===== src/rtl/mips_pkg.sv =====
// Shared MIPS-subset definitions used by the fetch stage and its next-PC selector.
package mips_pkg;

    localparam int INSTR_W = 32;

    localparam logic [5:0] OP_RTYPE = 6'h00;
    localparam logic [5:0] OP_J     = 6'h02;
    localparam logic [5:0] OP_BEQ   = 6'h04;
    localparam logic [5:0] OP_ADDI  = 6'h08;
    localparam logic [5:0] OP_LW    = 6'h23;
    localparam logic [5:0] OP_SW    = 6'h2B;

    typedef enum logic {
        FETCH = 1'b0,
        HOLD  = 1'b1
    } fetch_state_t;

    // Word-aligned, sign-extended branch displacement from the 16-bit immediate.
    function automatic logic [31:0] branch_offset(input logic [15:0] imm);
        return {{14{imm[15]}}, imm, 2'b00};
    endfunction

endpackage


===== src/rtl/fetch_unit_npc_sel.sv =====
// Next-PC selection for a retiring instruction: jump beats taken branch beats fall-through.
module npc_sel
    import mips_pkg::*;
(
    input  logic [31:0]        pc_plus4,
    input  logic [INSTR_W-1:0] instr,
    input  logic               pcsrc,
    input  logic               jump,
    output logic [31:0]        next_pc
);

    logic [31:0] w_jump_target;
    logic [31:0] w_branch_target;
    logic        w_unused_op;

    assign w_jump_target   = {pc_plus4[31:28], instr[25:0], 2'b00};
    assign w_branch_target = pc_plus4 + branch_offset(instr[15:0]);
    // Opcode bits are decoded by the controller, not here.
    assign w_unused_op     = &instr[31:26];

    always_comb begin
        next_pc = pc_plus4;
        if (jump) begin
            next_pc = w_jump_target;
        end else if (pcsrc) begin
            next_pc = w_branch_target;
        end
    end

endmodule


===== src/rtl/fetch_unit.sv =====
// Instruction-fetch stage: owns the PC, fetches over req/ack, holds the word for decode, counts retires.
module fetch_unit
    import mips_pkg::*;
#(
    parameter logic [31:0] RESET_PC = 32'h0000_0000,
    parameter int          CNT_W    = 32
) (
    input  logic               clk,
    input  logic               reset,
    output logic               imem_req,
    output logic [31:0]        imem_addr,
    input  logic               imem_ack,
    input  logic [INSTR_W-1:0] imem_rdata,
    output logic [INSTR_W-1:0] instr,
    output logic [5:0]         op,
    output logic [5:0]         funct,
    output logic [31:0]        pc_plus4,
    output logic               instr_valid,
    input  logic               instr_ready,
    input  logic               pcsrc,
    input  logic               jump,
    output logic [CNT_W-1:0]   instret
);

    fetch_state_t       r_state;
    logic [31:0]        r_pc;
    logic [INSTR_W-1:0] r_instr;
    logic [CNT_W-1:0]   r_instret;
    logic [31:0]        w_pc_plus4;
    logic [31:0]        w_next_pc;

    assign w_pc_plus4 = r_pc + 32'd4;

    npc_sel u_npc_sel (
        .pc_plus4 (w_pc_plus4),
        .instr    (r_instr),
        .pcsrc    (pcsrc),
        .jump     (jump),
        .next_pc  (w_next_pc)
    );

    // Reset wins over ack and retire alike, abandoning any fetch in flight.
    always_ff @(posedge clk) begin
        if (reset) begin
            r_state   <= FETCH;
            r_pc      <= RESET_PC;
            r_instr   <= '0;
            r_instret <= '0;
        end else begin
            case (r_state)
                FETCH: begin
                    if (imem_ack) begin
                        r_instr <= imem_rdata;
                        r_state <= HOLD;
                    end
                end
                HOLD: begin
                    if (instr_ready) begin
                        r_pc      <= w_next_pc;
                        r_instret <= r_instret + CNT_W'(1);
                        r_state   <= FETCH;
                    end
                end
                default: r_state <= FETCH;
            endcase
        end
    end

    assign imem_req    = (r_state == FETCH);
    assign imem_addr   = r_pc;
    assign instr_valid = (r_state == HOLD);
    assign instr       = r_instr;
    assign op          = r_instr[31:26];
    assign funct       = r_instr[5:0];
    assign pc_plus4    = w_pc_plus4;
    assign instret     = r_instret;

endmodule


===== config.mk =====
export PLATFORM = asap7
export DESIGN_NAME = fetch_unit
export DESIGN_NICKNAME = d
export VERILOG_FILES = /design/src/rtl/mips_pkg.sv /design/src/rtl/fetch_unit_npc_sel.sv /design/src/rtl/fetch_unit.sv
export SDC_FILE = /design/constraint.sdc
export NUM_CORES = 1
export LEC_CHECK = 0
export ABC_AREA = 1
export BUFFER_PORTS_ARGS = -buffer_cell BUFx3_ASAP7_75t_R
export CAP_MARGIN = 15
export CORE_AREA = 0.8 0.8 16.7 16.9
export CORNER = TC
export CTS_CLUSTER_SIZE = 12
export DETAILED_ROUTE_END_ITERATION = 16
export DIE_AREA = 0 0 17.5 17.7
export HOLD_SLACK_MARGIN = 6.0
export PLACE_DENSITY = 0.73
export SYNTH_ARGS = -nofsm -noshare
export SYNTH_HDL_FRONTEND = slang
export SYNTH_SLANG_ARGS = --single-unit

===== constraint.sdc =====
# times in ps, capacitances in fF
create_clock -name clk -period 420 [get_ports clk]
set_input_delay 21 -clock clk [delete_from_list [all_inputs] [get_ports clk]]
set_output_delay 21 -clock clk [all_outputs]
set_load 2 [all_outputs]

==> key figures, run 1 <==
Placement
  • DP HPWL: 2674 um
  • Dpl cells: 1531
  • Port bufs: 175
  • GPL Wtd Cong: 0.6126
  • Placement Cell Area: 153.3 um^2

Status
  • Status: finished with violations
  • Failing checks: negative setup slack

Floorplanning
  • Starting Density: 48.81%
  • Ports: 180
  • Rows: 59
  • Die Area: 309.8 um^2
  • DIE HEIGHT: 17.70 um
  • Core area: 252.9 um^2
  • DIE WIDTH: 17.50 um

Synthesis
  • Synth unique cells: 43
  • Ys async rst share: 0%
  • Register area share after synthesis: 22.44%
  • Predominant post-synthesis flop cell: DFFHQNx1
  • Area of the mapped netlist: 123.4 um^2
  • Cells after Synth: 1120
  • Avg Inst Size Synth: 0.1102 um^2
  • Yosys reg bits: 95
  • Synth warnings: 1

Cells and area
  • N_diodes: 0
  • Area occupied by multi-input gates: 86.42 um^2
  • Finished Core Util: 66.80%
  • Fillers: 1298
  • Area delta synth->final: 36.85%
  • Final Non-Filler Cells: 1653
  • Register area: 27.72 um^2
  • Final nets: 1570
  • Fin area: 168.9 um^2
  • Share of cells above drive strength 1: 46.45%

Setup path
  • Crit path DAT: 503 ps
  • Worst path slowest cell: DFFHQNx1
  • Setup Crit Path Kind: flop to flop
  • Worst EP required: 474 ps
  • Worst Setup End Kind: flop
  • Critical path launch point type: flop
  • CP max stage delay: 73 ps
  • CP Cell Sequence: NOR2x2 -> NAND2x2 -> NOR2x2 -> BUFx6f -> AOI21x1 -> NOR2x2 -> XOR2x2 -> NAND2x2 -> BUFx3 -> NOR2x1 -> OAI21x1 -> NAND2x1 -> AOI21x1 -> XOR2x2 -> OAI21x1 -> OAI21x1
  • Family with the most delay on the worst path: simple AND/OR/NAND/NOR gates
  • Peak fanout along the critical path: 8
  • Buf+Inv Stages, Crit Path: 2

Timing
  • Worst Slack Setup Final: -29.58 ps
  • Unrepaired setup endpoints after global routing: yes
  • Setup Viol. Count Final: 20
  • Worst-Margin Slew: 173.9 ps
  • Clock Skew: 6.003 ps
  • Max Slew Vio Count: 0
  • Final hold vios: 0
  • Max Clk Rate: 2.224 GHz
  • Final critical-path required period: 449.6 ps
  • Final Cycle Share: 107.0%
  • Relative slew slack: 45.66%

Min path
  • Hold WC Path Type: input port to flop

Global routing
  • Global-route wire length before repair: 5242 um
  • Largest net degree at the start of global routing: 60
  • GR Util All Layers: 13.19%
  • Grt ovf: 0
  • Number of global-route vias before repair: 10556

Clocking
  • Worst-skew pair later-pin latency: 71 ps
  • Number of CTS-inserted buffers: 9
  • CTS root buf: BUFx4
  • H-Tree Depth: 3
  • CTS tree: done
  • CTS Buffer Depth: 2
  • CTS sink count: 95
  • Clk pin slew, worst setup/hold paths: 35 ps

Power and ir drop
  • LEAKAGE: 182.5 nW
  • Worst IR Drop VDD: 0.002042 V
  • PwrDens: 4566 nW/um^2

Route
  • Via count: 11261
  • Iter 0 DRT Violations: 168
  • Remaining DRCs: 0
  • Post-route antenna net violation count: 0
  • Drt pass-1 iters: 4
  • Drt wl/cell: 2.056 um
  • WL final: 3399 um
  • Drt via density: 6.812

Flow run
  • Max cap viols: 0
## cell usage after synthesis, types with 10 or more instances
master	number	share of area, %
AND2x2	36	2.6
AND3x1	34	2.4
AO21x1	63	4.5
AO22x1	10	1.1
AOI21x1	82	7.7
BUFx2	47	2.8
DFFHQNx1	95	22
INVx1	178	6.3
NAND2x1	149	11
NAND2x2	19	2.2
NAND3x1	19	2.5
NOR2x1	127	9.0
NOR2x2	12	1.4
OA211x2	43	4.1
OA21x2	43	3.6
OAI21x1	67	6.3
XOR2x2	22	2.9
## per-layer routing
layer	global-route usage, %	routed length, um	vias to the layer above
M7	0	0	-
M6	0	0	0
M5	2.439	74	0
M4	4.408	429	117
M3	27.68	1725	783
M2	29.51	1170	5929
M1	-	-	4432
## per-stage QoR
step                      total power [mW]  setup WS [ps]  TNS, ps  hold WS [ps]
after global routing                0.7902         -42.84   -598.8         6.250
after global placement              0.5364         -18.34   -168.1         48.56
after detailed placement            0.5375         -26.72   -297.2         48.76
after floorplan                     0.4601         -37.38   -484.2         31.73
final                               0.7714         -29.58   -326.2         9.468
after CTS                           0.7627         -26.65   -231.4         6.489
## worst paths after layout
path | cells past startpoint | from | to | slack (ps)
setup / recovery | 16 | imem_addr[3] | imem_addr[25] | -30
hold / removal | 4 | imem_rdata[0] | instr[0] | 9
setup reg to reg | 16 | imem_addr[3] | imem_addr[25] | -30
hold reg to reg | 1 | instret[9] | instret[9] | 59
## worst min-delay path, cell delays in order
cell	delay, ps
BUFx2	15
BUFx3	16
BUFx2	17
OA211x2	30
## where the power goes
part / switching [mW] / internal [mW] / leakage, nW
clock network: 0.119 / 0.0977 / 3.46
logic: 0.138 / 0.124 / 158
registers: 0.0120 / 0.281 / 21.2
## cells by family after synthesis
group,count (synthesis),synth area share (%)
compound gates,329,29.82
xor+xnor,27,3.555
simple gates,424,33.49
fa+ha+maj,5,0.6496
flops,95,22.44
other cells,1,0.03543
buf+inv,239,10.00
## cell type report
class                           count  area share [%]
Multi-Input combinational cell    785           51.15
Timing Repair Buffer              448           23.37
Sequential cell                    95           16.41
Inverter                          187           4.997
Tap cell                          118           2.037
Clock buffer                       11           1.062
Clock inverter                      5          0.8717
Tie cell                            4          0.1036
## layout by cell type (no fill, tap or decap), drive strengths merged, types with 5 or more instances in the layout
cell type and count:
XOR2 25, OAI22 7, BUF 459, INV 188, OA21 43, NAND3 20
NOR3 6, AND3 34, AOI21 82, AO22 11, OA211 43, NOR2 139
AND2 39, AO21 63, AND5 5, DFFHQN 95, OAI21 67, NAND2 168
## sequential cells by signal, indices dropped and copies added (netlist names)
name / count
instret: 32
imem_addr: 30
instr_valid: 1
instr: 32
## what timing repair did
item                                    CTS  global route
pin swaps                                74            62
hold endpoints to repair                 40             3
setup buffers                            18            15
hold buffers                             73             3
resized for setup                        43            33
endpoints found under the setup margin   19            26
Power figures use the tool's default switching activity.
==> run 2: changes to the inputs <==
==> constraint.sdc (replaced) <==
# times in ps, capacitances in fF
create_clock -name clk -period 420 [get_ports clk]
set_input_delay 21 -clock clk [delete_from_list [all_inputs] [get_ports clk]]
set_output_delay 21 -clock clk [all_outputs]
set_load 10 [all_outputs]
==> run 2 against run 1 <==
The flow still finishes with violations (negative setup slack). Count of clock-buffer cells in the layout unchanged. Final cell count decreased by 0.18%. Critical path depth increased by 1. Sequential share of layout area increased by 0.27 points. Non-clock buffer count decreased by 3. First-iteration DRC count increased by 1.8%. Critical path type unchanged. Critical endpoint is now imem_addr[17]. Highest routed layer unchanged.
==> key figures, run 2 (synthesis results as in run 1) <==
Status
  • Status: finished with violations
  • Failing checks: negative setup slack

Placement
  • DP HPWL: 2651 um (-0.84%)
  • GPL Wtd Cong: 0.6120 (about the same)
  • Dpl cells: 1541 (+0.65%)
  • Port bufs: 175 (unchanged)

Route
  • Iter 0 DRT Violations: 171 (+1.8%)
  • Via count: 11289 (+0.25%)
  • Post-route antenna net violation count: 0 (unchanged)
  • WL final: 3350 um (-1.4%)
  • M3 wire len: 1657 um (-3.9%)
  • Top Metal Used: M5
  • Remaining DRCs: 0 (unchanged)
  • M4 WL: 423 um (-1.4%)
  • WL M2: 1188 um (+1.5%)
  • Drt wl/cell: 2.030 um (-1.3%)
  • Drt pass-1 iters: 4 (unchanged)
  • Drt via density: 6.842 (+0.43%)

Cells and area
  • Most common cell after layout, fill and taps aside: BUFx3
  • N_diodes: 0 (unchanged)
  • Most frequent cells in the layout: BUFx3 (352), INVx1 (172), NAND2x1 (142), NOR2x1 (119), DFFHQNx1 (93)
  • Area occupied by multi-input gates: 84.37 um^2 (-2.4%)
  • Fillers: 1302 (+0.31%)
  • Share of cells above drive strength 1: 44.58% (-1.9 points)
  • Register area: 27.73 um^2 (about the same)
  • Area delta synth->final: 34.71%
  • Final nets: 1567 (-0.19%)
  • Final Non-Filler Cells: 1650 (-0.18%)

Setup path
  • Levels on crit path: 17 (+1)
  • CP max stage delay: 75 ps (+2 ps)
  • Worst r2r path cells: 17 (+1)
  • R2R setup slack: -28 ps (+2 ps)
  • R2R Path Start: imem_addr[2]
  • Crit path DAT: 502 ps (about the same)
  • Crit path from: imem_addr[2]
  • Buf+Inv Stages, Crit Path: 3 (+1)
  • Peak fanout along the critical path: 3 (-5)
  • Crit path to: imem_addr[17]
  • Family with the most delay on the worst path: compound AO/OA/AOI/OAI gates
  • R2R Path End: imem_addr[17]
  • Worst EP required: 474 ps (about the same)
  • Critical path launch point type: flop
  • Worst Setup End Kind: flop
  • Setup Crit Path Kind: flop to flop
  • Worst path slowest cell: DFFHQNx2
  • CP Cell Sequence: XOR2x2 -> INVx2 -> FAx1 -> FAx1 -> BUFx3 -> NOR3x1 -> OAI21x1 -> NOR2x1 -> OAI21x1 -> NOR2x1 -> OAI21x1 -> NAND2x1 -> BUFx3 -> AO21x1 -> NOR2x1 -> OAI22x1 -> AOI21x1

Timing
  • Final critical-path required period: 447.7 ps (-1.911 ps)
  • Final Cycle Share: 106.6% (-0.45 points)
  • Relative slew slack: 47.27% (+1.6 points)
  • Worst Slack Setup Final: -27.67 ps (+1.911 ps)
  • Max Clk Rate: 2.234 GHz (+0.43%)
  • Final hold vios: 0 (unchanged)
  • Unrepaired setup endpoints after global routing: yes
  • Worst-Margin Slew: 168.7 ps (-5.161 ps)
  • Total negative setup slack: -307.4 ps (+18.77 ps)
  • WHS: 8.407 ps (-1.061 ps)
  • Setup Viol. Count Final: 20 (unchanged)
  • Clock Skew: 7.396 ps (+1.393 ps)
  • Max Slew Vio Count: 0 (unchanged)

Global routing
  • Number of global-route vias before repair: 10764 (+2.0%)
  • Grt ovf: 0 (unchanged)
  • Largest net degree at the start of global routing: 60 (unchanged)
  • GR Util All Layers: 13.17% (-0.026 points)
  • Global-route wire length before repair: 5280 um (+0.72%)

Clocking
  • CTS sink count: 95 (unchanged)
  • H-Tree Depth: 3 (unchanged)
  • CTS Buffer Depth: 2 (unchanged)
  • CTS tree: done
  • Number of CTS-inserted buffers: 9 (unchanged)
  • Clk pin slew, worst setup/hold paths: 37 ps (+2 ps)
  • CTS root buf: BUFx4
  • Worst-skew pair later-pin latency: 71 ps (about the same)

Floorplanning
  • Ports: 180 (unchanged)
  • Rows: 59 (unchanged)
  • DIE HEIGHT: 17.70 um (unchanged)
  • Starting Density: 48.81% (unchanged)
  • Die Area: 309.8 um^2 (unchanged)
  • Core area: 252.9 um^2 (unchanged)
  • DIE WIDTH: 17.50 um (unchanged)

Power and ir drop
  • PwrDens: 4958 nW/um^2 (+8.6%)
  • Power Total: 0.8246 mW (+6.9%)
  • Worst IR Drop VDD: 0.001851 V (-9.3%)
  • LEAKAGE: 179.3 nW (-1.7%)

Flow run
  • Max cap viols: 0 (unchanged)

Min path
  • Hold WC Path Type: input port to flop
[run 2: cell types whose count changed in the layout (fill, tap and decap cells not counted), moves of 2 or more]
cell / delta
AND2x4: -5
BUFx2: -2
NAND3x1: +3
NAND2x2: -12
BUFx6f: -6
INVx2: -4
INVx1: +3
NAND2x1: +12
AND2x2: +5
NOR2x2: -9
BUFx3: +4
NOR2x1: +9
NAND3x2: -3
[run 2: per-layer routing]
metal | global-route usage [%] | vias to the layer above
M2 | 30.58 | 5961
M4 | 3.923 | 129
M3 | 27.08 | 772
M6 | 0 | 0
M7 | 0 | -
M5 | 2.413 | 0
M1 | - | 4427
[run 2: where the power goes]
part	internal [mW]	switching, mW	total, mW
logic	0.123	0.194	0.317
registers	0.281	0.0121	0.293
clock network	0.0975	0.117	0.215
[run 2: metrics by stage]
step                utilization [%]  setup WS [ps]  cell area, um^2
global placement              61.17         -23.71            154.7
detailed placement            61.17         -28.15            154.7
CTS                           65.35         -27.01            165.3
global route                  65.76         -47.05            166.3
floorplan                         -         -93.05            124.0
finish                        65.76         -27.67            166.3
[run 2: area by class of cell]
| cell class | count | area share (%) |
|---|---|---|
| multi-input combinational | 785 | 50.74 |
| tap | 118 | 2.069 |
| tie | 4 | 0.1052 |
| timing repair buffer | 445 | 23.50 |
| inverter | 187 | 5.059 |
| sequential | 95 | 16.68 |
| clock inverter | 5 | 0.7803 |
| clock buffer | 11 | 1.078 |
[run 2: timing repair]
action | 4_1_cts | 5_1_grt
resized for setup | 14 | 13
cloned | 0 | 0
endpoints found under the hold margin | 48 | 0
hold buffers | 74 | 0
setup endpoints to repair | 22 | 29
pin swaps | 57 | 40
setup buffers | 14 | 5
[run 2: worst min path at each step]
| stage | from | endpoint | slack (ps) | cells after the start |
|---|---|---|---|---|
| 6_report | imem_rdata[12] | instr[12] | 8 | 4 |
| 5_1_grt | instr_ready | imem_addr[16] | 6 | 5 |
| 4_1_cts | instr_ready | imem_addr[16] | 7 | 5 |
| 3_5_place_dp | imem_ack | instr_valid | 45 | 2 |
| 3_3_place_gp | imem_ack | instr_valid | 45 | 2 |
| 2_1_floorplan | imem_ack | instr_valid | 29 | 1 |
[run 2: worst register-to-register path: stages, from the launching register on]
cell and delay, ps:
DFFHQNx2 75, XOR2x2 37, INVx2 11, FAx1 29, FAx1 37, BUFx3 27, NOR3x1 15, OAI21x1 19
NOR2x1 17, OAI21x1 21, NOR2x1 20, OAI21x1 22, NAND2x1 18, BUFx3 23, AO21x1 22, NOR2x1 12
OAI22x1 14, AOI21x1 13
